**config.mk**
```make
export PLATFORM = ihp-sg13g2
export DESIGN_NAME = logo_bounce_ctrl
export DESIGN_NICKNAME = d
export VERILOG_FILES = /design/src/rtl/logo_bounce_ctrl.sv
export SDC_FILE = /design/constraint.sdc
export NUM_CORES = 1
export LEC_CHECK = 0
export ABC_AREA = 1
export BUFFER_PORTS_ARGS = -buffer_cell sg13g2_buf_1
export CORE_AREA = 18 18 169 172
export CTS_CLUSTER_DIAMETER = 50
export DETAILED_ROUTE_END_ITERATION = 7
export DIE_AREA = 0 0 187 190
export HOLD_SLACK_MARGIN = 0.05
export PLACE_DENSITY_LB_ADDON = 0.2
export SKIP_LAST_GASP = 1
export SLEW_MARGIN = 20
export SYNTH_ARGS = -nofsm -noshare
export SYNTH_HDL_FRONTEND = slang
export SYNTH_SLANG_ARGS = --single-unit
```
**constraint.sdc**
```tcl
create_clock -name clk -period 3.6 [get_ports clk]
set_input_delay 0.18 -clock clk [delete_from_list [all_inputs] [get_ports clk]]
set_output_delay 0.18 -clock clk [all_outputs]
set_load 0.01 [all_outputs]
```
**src/rtl/logo_bounce_ctrl.sv**
```systemverilog
// Bouncing-logo screen saver: moves a LOGO_SZ square around the active area and turns the raster
// position into logo ROM row addresses plus a per-pixel on/off bit, two clocks behind the raster.
module logo_bounce_ctrl #(
    parameter int H_ACTIVE  = 640,
    parameter int V_ACTIVE  = 480,
    parameter int LOGO_SZ   = 128,
    parameter int STEP      = 1,
    parameter int FRAME_DIV = 2
) (
    input  logic         clk,
    input  logic         rst,
    input  logic         enable,
    input  logic         frame_start,
    input  logic [10:0]  pix_x,
    input  logic [10:0]  pix_y,
    input  logic         pix_de,
    output logic [7:0]   rom_addr,
    input  logic [127:0] rom_q,
    output logic         pix_on,
    output logic         pix_de_out,
    output logic [10:0]  logo_x,
    output logic [10:0]  logo_y
);

    localparam int COL_W = $clog2(LOGO_SZ);
    localparam int DIV_W = (FRAME_DIV > 1) ? $clog2(FRAME_DIV) : 1;

    localparam logic [10:0]      MAX_X    = 11'(H_ACTIVE - LOGO_SZ);
    localparam logic [10:0]      MAX_Y    = 11'(V_ACTIVE - LOGO_SZ);
    localparam logic [10:0]      STEP_V   = 11'(STEP);
    localparam logic [10:0]      SZ_V     = 11'(LOGO_SZ);
    localparam logic [DIV_W-1:0] DIV_LAST = DIV_W'(FRAME_DIV - 1);
    localparam logic [COL_W-1:0] COL_LAST = COL_W'(LOGO_SZ - 1);

    typedef enum logic {
        DIR_POS = 1'b0,
        DIR_NEG = 1'b1
    } dir_t;

    dir_t             dir_x_q, dir_x_d;
    dir_t             dir_y_q, dir_y_d;
    logic [10:0]      logo_x_q, logo_x_d;
    logic [10:0]      logo_y_q, logo_y_d;
    logic [DIV_W-1:0] div_q, div_d;

    logic [7:0]       rom_addr_q, rom_addr_d;
    logic [COL_W-1:0] col_q, col_d;
    logic             box_q, box_d;
    logic             de_q, de_d;
    logic             pix_on_q, pix_on_d;
    logic             pix_de_out_q, pix_de_out_d;

    logic [10:0]      dx, dy;
    logic             in_box;
    logic             update;
    logic [COL_W-1:0] bit_idx;
    logic [11:0]      nx, ny;

    // Returns {reverse_to_negative, new_position} for one axis; the edge itself is a landing spot.
    function automatic logic [11:0] next_axis(input logic [10:0] pos, input logic dir_neg,
                                              input logic [10:0] max_pos);
        logic [11:0] r;
        if (!dir_neg) begin
            if (pos + STEP_V >= max_pos) r = {1'b1, max_pos};
            else                         r = {1'b0, pos + STEP_V};
        end else begin
            if (pos <= STEP_V) r = {1'b0, 11'd0};
            else               r = {1'b1, pos - STEP_V};
        end
        return r;
    endfunction

    always_comb begin
        dx      = pix_x - logo_x_q;
        dy      = pix_y - logo_y_q;
        in_box  = pix_de & (dx < SZ_V) & (dy < SZ_V);

        rom_addr_d   = in_box ? 8'(dy[COL_W-1:0]) : rom_addr_q;
        col_d        = dx[COL_W-1:0];
        box_d        = in_box;
        de_d         = pix_de;

        bit_idx      = COL_LAST - col_q;
        pix_on_d     = box_q & rom_q[bit_idx];
        pix_de_out_d = de_q;
    end

    // Motion: divider counts enabled frame pulses; the wrapping pulse also moves the logo.
    always_comb begin
        div_d    = div_q;
        logo_x_d = logo_x_q;
        logo_y_d = logo_y_q;
        dir_x_d  = dir_x_q;
        dir_y_d  = dir_y_q;
        update   = enable & frame_start & (div_q == DIV_LAST);
        nx       = next_axis(logo_x_q, dir_x_q == DIR_NEG, MAX_X);
        ny       = next_axis(logo_y_q, dir_y_q == DIR_NEG, MAX_Y);

        if (enable && frame_start) begin
            div_d = (div_q == DIV_LAST) ? '0 : div_q + DIV_W'(1);
        end
        if (update) begin
            logo_x_d = nx[10:0];
            logo_y_d = ny[10:0];
            dir_x_d  = nx[11] ? DIR_NEG : DIR_POS;
            dir_y_d  = ny[11] ? DIR_NEG : DIR_POS;
        end
    end

    always_ff @(posedge clk or posedge rst) begin
        if (rst) begin
            dir_x_q      <= DIR_POS;
            dir_y_q      <= DIR_POS;
            logo_x_q     <= '0;
            logo_y_q     <= '0;
            div_q        <= '0;
            rom_addr_q   <= '0;
            col_q        <= '0;
            box_q        <= 1'b0;
            de_q         <= 1'b0;
            pix_on_q     <= 1'b0;
            pix_de_out_q <= 1'b0;
        end else begin
            dir_x_q      <= dir_x_d;
            dir_y_q      <= dir_y_d;
            logo_x_q     <= logo_x_d;
            logo_y_q     <= logo_y_d;
            div_q        <= div_d;
            rom_addr_q   <= rom_addr_d;
            col_q        <= col_d;
            box_q        <= box_d;
            de_q         <= de_d;
            pix_on_q     <= pix_on_d;
            pix_de_out_q <= pix_de_out_d;
        end
    end

    assign rom_addr   = rom_addr_q;
    assign pix_on     = pix_on_q;
    assign pix_de_out = pix_de_out_q;
    assign logo_x     = logo_x_q;
    assign logo_y     = logo_y_q;

endmodule

```
==> impl_metrics.json, run 1 <==
{
  "dieWidth_um": 187,
  "h-tree-depth": 3,
  "intPower_w": 0.00155,
  "yosys_warnings": 1,
  "period_share_pct": 60.3,
  "ys_types": 30,
  "power.switching_w": 0.00110,
  "globalplace.congestion": 0.528,
  "clock_latency_ps": 180,
  "pre_cts_slack_ps": 1420,
  "setup_viol_count_final": 0,
  "wl_mm": 21.5,
  "grt_pass1_vias": 5202,
  "critPathMaxFanout": 8,
  "drtPass1Iterations": 4,
  "combPwrFrac_pct": 51.2,
  "cpMaxStageDelayCell": "nand3_1",
  "syn-num-nets": 863,
  "slew_viol_final": 0,
  "drc": 0,
  "cp_common_cell": "nand3_1",
  "crit_chain": "inv_1, nor2_2, o21ai_1, nand2_1, nand2_1, nand2_2, nand3_1, nand3_1, nand3_1, nand3_1, nand3_1, nand3_1, nand3_1, nor2_2, nand3_1, nand2_2, nand2_2",
  "skew_ps": 4.22,
  "rsz0062_at_grt": "false",
  "ys_seq_area_share_pct": 27.0,
  "clk_path_buf_depth": 2,
  "die-area_mm2": 0.0355,
  "synth_top_area_share_pct": 27.0,
  "grt_max_degree": 9,
  "synth_common_cells": "inv_1 (106), a21oi_1 (88), nand2_1 (88)",
  "grt_first_pass_wirelength_mm": 32.4,
  "die_h_um": 190,
  "ioPinCount": 187,
  "timing.slew.headroom_pct": 82.4,
  "finalSetupTns_ps": 0,
  "nWellTaps": 0,
  "setup_ws_ps": 1430,
  "crit_buf_inv": 1,
  "wl_per_cell_um": 23.5,
  "drive_above_1_share_pct": 5.57,
  "fmax_mhz": 461,
  "worstMarginPinSlew_ps": 440,
  "ys.flop_type": "dfrbpq_1",
  "synth.avg_cell_area_um2": 11.0,
  "numPortBuffers": 185,
  "drv_fanout": 0,
  "area_delta_synth_final_pct": 20.3,
  "coreArea_mm2": 0.0228,
  "cts_setup_buffers": 0,
  "synth_seq_cells": 43,
  "postCtsHoldBufs": 0,
  "drt-initial-drc-count": 214,
  "syn_inst": 708,
  "start_util_pct": 34.3,
  "hpwl_mm": 18.3,
  "worst_setup_path_end_kind": "register",
  "antenna_found_initial": 0,
  "clockPowerShare_pct": 12.0,
  "power_w": 0.00265,
  "ir_drop_mv": 8.24,
  "p_seq_share_pct": 36.7,
  "layout.nets": 1067,
  "critPathLaunchType": "register",
  "p_per_area_mw_per_mm2": 282,
  "synth.cell_area_mm2": 0.00781,
  "sw_frac_of_total_pct": 41.6,
  "vias": 5021,
  "r2r_setup_slack_ps": 1430,
  "crit_family": "simple AND/OR/NAND/NOR gates",
  "clk_pin_slew_worst_paths_ps": 30,
  "p_leak_nw": 854,
  "critical_path_class": "register to register",
  "clock-root-buffer": "buf_8",
  "fp-row-count": 40,
  "grt-ovfl-total": 0,
  "critical-path-max-stage-delay_ps": 410,
  "drv_cap": 0,
  "cts_sinks": 43,
  "finalHoldViolations": 0,
  "antenna_left": 0,
  "hold_class": "input pin to register",
  "cts_tree": "built",
  "layout_min_cycle_time_ps": 2170,
  "postCtsResizedCells": 0,
  "holdWs_ps": 109,
  "vias_per_cell": 5.49,
  "required_ps": 3660,
  "num_antenna_cells": 0,
  "synth_top_cell_by_area": "dfrbpq_1",
  "synth.area.top_cells": "dfrbpq_1 (27%), a21oi_1 (10%), nand3_1 (8.6%), o21ai_1 (8.2%), nand2_1 (8.2%)",
  "numCtsBuffers": 9,
  "arrival_ps": 2230,
  "synth.most_common_cell": "inv_1",
  "status": "finished, final reports clean",
  "track_usage_pct": 7.81
}
## state kept, by name (all words and copies together), names as in the netlist
name and count:
logo_y 11, dir_y_q 1, dir_x_q 1, de_q 1, box_q 1, col_q 7, logo_x 11, pix_de_out 1
pix_on 1, div_q 1, rom_addr 7
## metrics by stage
| stage | cells | instance area (µm²) | util (%) |
|---|---|---|---|
| detailed placement | 901 | 9160 | 40.2 |
| global placement | 901 | 9160 | 40.2 |
| global route | 915 | 9400 | 41.2 |
| CTS | 915 | 9400 | 41.2 |
| finish | 915 | 9400 | 41.2 |
| floorplan | 708 | 7810 | - |
## layout make-up
cell class,instances,area (µm²)
tie,1,7.26
clock buffer,9,212
inverter,118,671
clock inverter,5,27.2
sequential,43,2110
fill,1570,13400
multi-input combinational,509,4700
timing repair buffer,230,1670
## power by group through the flow
stage	Clock, W	Sequential [W]	Combinational, W
floorplan	0	0.000936	0.00104
global placement	0	0.000979	0.00136
detailed placement	0	0.000983	0.00135
CTS	0.000329	0.000977	0.00136
global route	0.000348	0.000996	0.00154
finish	0.000319	0.000974	0.00136
## cells by family after synthesis
logic type,Yosys count,synth area share [%]
buf+inv,155,12.7
simple gates,289,31.4
xor+xnor,30,5.58
flops,43,27.0
other cells,1,0.0929
compound gates,190,23.2
## metal layers
layer | vias up | global-route usage, % | wire, µm
Metal1 | 2763 | - | -
Metal5 | - | 0 | 0
Metal4 | 0 | 0 | 244
Metal3 | 52 | 14.7 | 11200
Metal2 | 2206 | 16.7 | 10100
## path summary, 6_finish.rpt
path / from / to / cells past startpoint
setup reg to reg: logo_x[0] / rom_addr[4] / 17
hold reg to reg: de_q / pix_de_out / 0
min in group asynchronous: rst / rom_addr[6] / 2
setup / recovery: logo_x[0] / rom_addr[4] / 17
max in group asynchronous: rst / div_q / 4
hold / removal: pix_de / de_q / 1
## cell usage in the layout (no fill, tap or decap), types with 3 or more instances in the layout
cell type,count
nand2_2,22
xor2_1,8
nor2_1,50
a21oi_1,88
inv_1,111
nor2_2,5
nand3_1,74
nor3_1,12
nor2b_1,3
o21ai_1,71
nand2_1,88
xnor2_1,22
nand4_1,10
buf_1,230
a21o_1,9
nand2b_1,17
a22oi_1,17
a21oi_2,3
buf_8,9
inv_2,10
nor4_1,4
dfrbpq_1,43
Note: power is estimated with default switching activity, not from simulation.
==> run 2: changes to the inputs <==
--- a/config.mk
+++ b/config.mk
@@ -5,12 +5,12 @@
 export SDC_FILE = /design/constraint.sdc
 export NUM_CORES = 1
 export LEC_CHECK = 0
-export ABC_AREA = 1
+export ABC_AREA = 0
 export BUFFER_PORTS_ARGS = -buffer_cell sg13g2_buf_1
-export CORE_AREA = 18 18 169 172
+export CORE_AREA = 18 18 168 171
 export CTS_CLUSTER_DIAMETER = 50
 export DETAILED_ROUTE_END_ITERATION = 7
-export DIE_AREA = 0 0 187 190
+export DIE_AREA = 0 0 186 189
 export HOLD_SLACK_MARGIN = 0.05
 export PLACE_DENSITY_LB_ADDON = 0.2
 export SKIP_LAST_GASP = 1
==> constraint.sdc (replaced) <==
create_clock -name clk -period 1.8 [get_ports clk]
set_input_delay 0.09 -clock clk [delete_from_list [all_inputs] [get_ports clk]]
set_output_delay 0.09 -clock clk [all_outputs]
set_load 0.01 [all_outputs]
==> run 2 against run 1 <==
Against the previous run: clock skew is essentially flat; highest routed layer unchanged; total power up 130%; cell area increased by 5.4%; critical endpoint is now rom_addr[5]; non-clock buffer count rose by 68.
==> impl_metrics.json, run 2 <==
{
  "status": "finished, final reports clean",
  "nWellTaps": 0,
  "final_cells": 778,
  "grt_first_pass_wirelength_mm": 32.7,
  "cts_sinks": 43,
  "clk_pin_slew_worst_paths_ps": 30,
  "globalplace.congestion": 0.527,
  "drv_fanout": 0,
  "synth_common_cells": "a21oi_1 (47), dfrbpq_1 (43), mux4_1 (40)",
  "coreArea_mm2": 0.0226,
  "layout.nets": 930,
  "pre_cts_slack_ps": -43.5,
  "layout_commonest_cell": "buf_1",
  "synth_top_area_share_pct": 27.2,
  "crit_buf_inv": 2,
  "drt-initial-drc-count": 278,
  "cpMaxStageDelayCell": "a221oi_1",
  "ys_types": 36,
  "worstMarginPinSlew_ps": 280,
  "critPathLaunchType": "register",
  "dieWidth_um": 186,
  "setup_ws_ps": 9.62,
  "h-tree-depth": 3,
  "clock-root-buffer": "buf_8",
  "syn-num-nets": 670,
  "wl_per_cell_um": 28.0,
  "vias": 4669,
  "crit_chain": "nor2b_2, a21oi_2, nand2b_2, buf_1, a21oi_2, a221oi_1, or2_1, a21o_1, a221oi_1, nand4_1, buf_8, mux2_1",
  "arrival_ps": 1850,
  "synth.avg_cell_area_um2": 15.0,
  "numPortBuffers": 185,
  "synth.cell_area_mm2": 0.00774,
  "critPathMaxFanout": 8,
  "layout_min_cycle_time_ps": 1790,
  "timing.slew.headroom_pct": 88.8,
  "crit_family": "simple AND/OR/NAND/NOR gates",
  "period_share_pct": 99.5,
  "clockPowerShare_pct": 10.4,
  "worst_setup_path_end_kind": "register",
  "required_ps": 1860,
  "hpwl_mm": 18.1,
  "sw_frac_of_total_pct": 33.9,
  "p_seq_share_pct": 33.5,
  "dpl.cell_count": 732,
  "area_delta_synth_final_pct": 28.0,
  "die_h_um": 189,
  "ys.flop_type": "dfrbpq_1",
  "intPower_w": 0.00406,
  "finalHoldViolations": 0,
  "synth_seq_cells": 43,
  "ioPinCount": 187,
  "drc": 0,
  "rsz0062_at_grt": "true",
  "antenna_left": 0,
  "fp-row-count": 40,
  "cts_tree": "built",
  "fillers": 1423,
  "critical-path-max-stage-delay_ps": 200,
  "skew_ps": 3.93,
  "start_util_pct": 34.2,
  "track_usage_pct": 8.02,
  "critical_path_class": "register to register",
  "syn_inst": 515,
  "grtUsagemetal2_pct": 18.6,
  "p_leak_nw": 841,
  "numCtsBuffers": 9,
  "synth.most_common_cell": "a21oi_1",
  "drtPass1Iterations": 4,
  "drv_cap": 0,
  "die-area_mm2": 0.0352,
  "clock_latency_ps": 180,
  "grt_busiest_layer": "Metal2",
  "hold_class": "input pin to register",
  "multi_input_area_mm2": 0.00511,
  "grt_max_degree": 9,
  "slew_viol_final": 0,
  "synth.area.top_cells": "dfrbpq_1 (27%), mux4_1 (20%), a21oi_1 (5.5%), o21ai_1 (4.3%), nand2b_1 (3.5%)",
  "num_antenna_cells": 0,
  "use_metal4_pct": 0.149,
  "combPwrFrac_pct": 56.1,
  "power.switching_w": 0.00209,
  "grt-ovfl-total": 0,
  "yosys_warnings": 1,
  "ir_drop_mv": 4.84,
  "antenna_found_initial": 0,
  "drive_above_1_share_pct": 5.91,
  "vias_per_cell": 6.00,
  "layout.area.seq_mm2": 0.00211,
  "ys_seq_area_share_pct": 27.2,
  "final_cell_mix": "buf_1 (280), a21oi_1 (42), dfrbpq_1 (41), mux4_1 (40)",
  "wl_mm": 21.8,
  "grt_pass1_vias": 4848,
  "p_per_area_mw_per_mm2": 620,
  "setup_viol_count_final": 0,
  "clk_path_buf_depth": 2,
  "fmax_mhz": 559,
  "synth_top_cell_by_area": "dfrbpq_1",
  "metal3_usage_pct": 13.8
}
run 2: cell types whose count changed after synthesis, moves of 10 or more:
cell / delta
a21oi_1: -41
a221oi_1: +10
and2_1: +11
inv_1: -78
mux2_1: +14
mux4_1: +40
nand2_1: -51
nand2_2: -22
nand2b_1: +13
nand3_1: -64
nor2_1: -13
nor2b_1: +16
o21ai_1: -34
run 2: cells by family (layout without fill, tap and decap cells):
| family | after synthesis | after routing | synth area share (%) |
|---|---|---|---|
| buffers and inverters | 78 | 341 | 7.32 |
| DFF | 43 | 43 | 27.2 |
| AOI/OAI and AO/OA | 115 | 115 | 15.0 |
| muxes | 54 | 54 | 23.0 |
| other | 1 | 1 | 0.0938 |
| xor gates and xnor gates | 24 | 24 | 4.50 |
| and+or+nand+nor | 200 | 200 | 22.9 |
run 2: stage by stage:
stage	power [W]	hold slack, ps	utilization, %	cell area [µm²]	TNS, ps
3_5_place_dp	0.00535	188	41.3	9350	-294
4_1_cts	0.00612	63.3	43.3	9810	0
2_1_floorplan	0.00453	122	-	7740	0
6_report	0.00614	82.9	43.7	9900	0
5_1_grt	0.00655	74.5	43.7	9900	-1060
3_3_place_gp	0.00531	186	41.3	9350	0
run 2: final cells by class:
| type | instances | share of cell area, % |
|---|---|---|
| clock buffers | 9 | 2.14 |
| flip-flops and latches | 43 | 21.3 |
| repair buffers | 298 | 23.0 |
| inverters | 29 | 1.61 |
| clock inverters | 5 | 0.275 |
| multi-input cells | 393 | 51.6 |
| tie cells | 1 | 0.0733 |
run 2: path summary, 6_finish.rpt:
path                          endpoint  slack, ps  cells past startpoint  startpoint
max in group asynchronous  rom_addr[5]       1050                      4         rst
hold / removal                col_q[0]         80                      2    pix_x[0]
hold reg to reg             pix_de_out        200                      0        de_q
setup / recovery           rom_addr[5]         10                     12   logo_x[0]
min in group asynchronous     col_q[5]        260                      2         rst
setup reg to reg           rom_addr[5]         10                     12   logo_x[0]
run 2: power by group through the flow:
stage | clock network (W) | registers [W] | logic [W]
after global placement | 0 | 0.00206 | 0.00325
after global routing | 0.000695 | 0.00210 | 0.00375
after floorplan | 0 | 0.00193 | 0.00259
after detailed placement | 0 | 0.00207 | 0.00328
after CTS | 0.000658 | 0.00206 | 0.00340
final | 0.000640 | 0.00206 | 0.00345
run 2: worst register-to-register path: stages (launching register included):
cell and delay [ps]:
dfrbpq_1 180, nor2b_2 120, a21oi_2 70, nand2b_2 130, buf_1 90, a21oi_2 80
a221oi_1 90, or2_1 140, a21o_1 110, a221oi_1 200, nand4_1 190, buf_8 140
mux2_1 130
run 2: repair_timing:
action,4_1_cts,5_1_grt
cloned,0,0
resized for setup,3,11
hold buffers,1,0
setup buffers,26,6
endpoints found under the hold margin,1,0
setup endpoints to repair,7,16
pin swaps,6,8
run 2: layer usage:
| layer | wire (µm) | share of wire, % |
|---|---|---|
| Metal5 | 0 | 0 |
| Metal2 | 10400 | 48 |
| Metal3 | 10900 | 50 |
| Metal4 | 429 | 2.0 |
==> run 3: changes to the inputs <==
--- a/config.mk
+++ b/config.mk
@@ -6,11 +6,10 @@
 export NUM_CORES = 1
 export LEC_CHECK = 0
 export ABC_AREA = 0
-export BUFFER_PORTS_ARGS = -buffer_cell sg13g2_buf_1
 export CORE_AREA = 18 18 168 171
-export CTS_CLUSTER_DIAMETER = 50
 export DETAILED_ROUTE_END_ITERATION = 7
 export DIE_AREA = 0 0 186 189
+export DONT_BUFFER_PORTS = 1
 export HOLD_SLACK_MARGIN = 0.05
 export PLACE_DENSITY_LB_ADDON = 0.2
 export SKIP_LAST_GASP = 1
==> run 3 against run 2 <==
Against the previous run: core utilization is 6.1 points lower; clock-buffer cell count unchanged; sequential cell count did not move; clock skew is 0.73 ps lower; global-route usage is 0.95 points lower; largest cell class unchanged.
==> impl_metrics.json, run 3 (synthesized netlist as in run 2, its figures left out) <==
{
  "layout_min_cycle_time_ps": 1800,
  "arrival_ps": 1860,
  "drv_cap": 0,
  "period_share_pct": 99.9,
  "rr_startpoint": "logo_y[1]",
  "clock_latency_ps": 170,
  "p_per_area_mw_per_mm2": 689,
  "p_leak_nw": 923,
  "clk_path_buf_depth": 2,
  "hpwl_mm": 15.8,
  "hold_class": "input pin to register",
  "dpl.cell_count": 544,
  "numPortBuffers": 0,
  "clock-root-buffer": "buf_8",
  "dieWidth_um": 186,
  "start_util_pct": 34.2,
  "wl_per_cell_um": 33.2,
  "drtPass1Iterations": 4,
  "drv_fanout": 0,
  "metal4_length_um": 549,
  "power.switching_w": 0.00197,
  "finalHoldViolations": 0,
  "final_cell_mix": "buf_1 (76), a21oi_1 (44), mux4_1 (40), dfrbpq_1 (40)",
  "slew_viol_final": 0,
  "grt_first_pass_wirelength_mm": 28.4,
  "p_seq_share_pct": 35.2,
  "ff2ff_path_depth": 12,
  "grt_pass1_vias": 3974,
  "track_usage_pct": 7.07,
  "combPwrFrac_pct": 53.8,
  "layout_commonest_cell": "buf_1",
  "fp-row-count": 40,
  "top_layer": "Metal5",
  "worstMarginPinSlew_ps": 327,
  "antenna_left": 0,
  "ioPinCount": 187,
  "holdWs_ps": 65.4,
  "final_cells": 581,
  "critPathMaxFanout": 8,
  "nWellTaps": 0,
  "cts_tree": "built",
  "clockPowerShare_pct": 11.0,
  "critPathLaunchType": "register",
  "antenna_found_initial": 0,
  "coreArea_mm2": 0.0226,
  "hp-start": "pix_x[4]",
  "fmax_mhz": 556,
  "r2r_setup_slack_ps": 1,
  "hold_depth": 2,
  "grt-ovfl-total": 0,
  "timing.slew.headroom_pct": 87.0,
  "status": "finished, final reports clean",
  "setup_viol_count_final": 0,
  "intPower_w": 0.00390,
  "wl_mm": 19.3,
  "rsz0062_at_grt": "true",
  "grt_max_degree": 9,
  "routed-wl-metal3_mm": 9.79,
  "area_delta_synth_final_pct": 10.1,
  "num_antenna_cells": 0,
  "skew_ps": 3.20,
  "vias": 4010,
  "worst_setup_path_end_kind": "register",
  "layout.nets": 733,
  "hold_end": "col_q[4]",
  "drive_above_1_share_pct": 8.61,
  "die-area_mm2": 0.0352,
  "sw_frac_of_total_pct": 33.6,
  "critical_path_class": "register to register",
  "vias_per_cell": 6.90,
  "globalplace.congestion": 0.550,
  "required_ps": 1860,
  "numCtsBuffers": 9,
  "cts_sinks": 43,
  "drc": 0,
  "clk_pin_slew_worst_paths_ps": 30,
  "wl_metal2_mm": 8.94,
  "drt-initial-drc-count": 247,
  "die_h_um": 189,
  "h-tree-depth": 3,
  "ir_drop_mv": 5.56,
  "worstReg2RegEnd": "rom_addr[4]"
}
run 3: cell count changes in the layout (fill, tap and decap cells not counted), sizes merged:
cell         delta
buf           -201
dlygate4sd3     +4
run 3: power by group through the flow:
stage	Clock [W]	Combinational (W)	Sequential, W
5_1_grt	0.000707	0.00345	0.00212
6_report	0.000646	0.00316	0.00207
3_5_place_dp	0	0.00304	0.00208
4_1_cts	0.000667	0.00310	0.00207
3_3_place_gp	0	0.00305	0.00208
2_1_floorplan	0	0.00259	0.00193
run 3: critical path, stage by stage, from the launching register on:
cell and delay [ps]:
dfrbpq_2 190, nand2b_1 50, a221oi_1 100, o21ai_1 150, nand4_1 160, a221oi_1 160, buf_2 140, a221oi_1 50
o21ai_1 130, a21o_1 130, nand4_1 150, buf_8 140, mux2_1 130
run 3: metal layers:
metal   GRT usage (%)  vias up
Metal3           12.2      121
Metal5         0.0508        -
Metal4              0        2
Metal2           16.4     1849
Metal1              -     2038
run 3: stage by stage:
step                      util [%]  cell area, µm²  setup TNS, ps  power (W)  setup WS, ps
final                         37.6            8510              0    0.00587          1.38
after detailed placement      35.3            7980              0    0.00512         0.725
after global placement        35.3            7980              0    0.00513          8.77
after CTS                     36.8            8330              0    0.00584          1.25
after global routing          37.6            8510          -1460    0.00627          -164
after floorplan                  -            7740              0    0.00453          97.3
run 3: cell type report:
cell class,instances,area (µm²)
clock inverter,5,27.2
inverter,29,171
clock buffer,9,212
tie,1,7.26
timing repair buffer,101,891
multi-input combinational,393,5090
fill,1456,14100
sequential,43,2110
run 3: worst max path at each step:
stage               startpoint     endpoint  slack, ps  depth (start not counted)
floorplan            logo_y[1]  rom_addr[0]        100                         13
global placement     logo_y[1]  rom_addr[0]          9                         12
detailed placement   logo_y[1]  rom_addr[4]        0.7                         12
CTS                  logo_y[1]  rom_addr[4]          1                         12
global route         logo_y[1]  rom_addr[6]       -160                         12
finish               logo_y[1]  rom_addr[4]          1                         12
run 3: timing repair:
item,CTS,global route
pin swaps,6,13
hold endpoints to repair,4,0
hold buffers,5,0
endpoints found under the setup margin,7,20
setup buffers,3,15
resized for setup,0,19
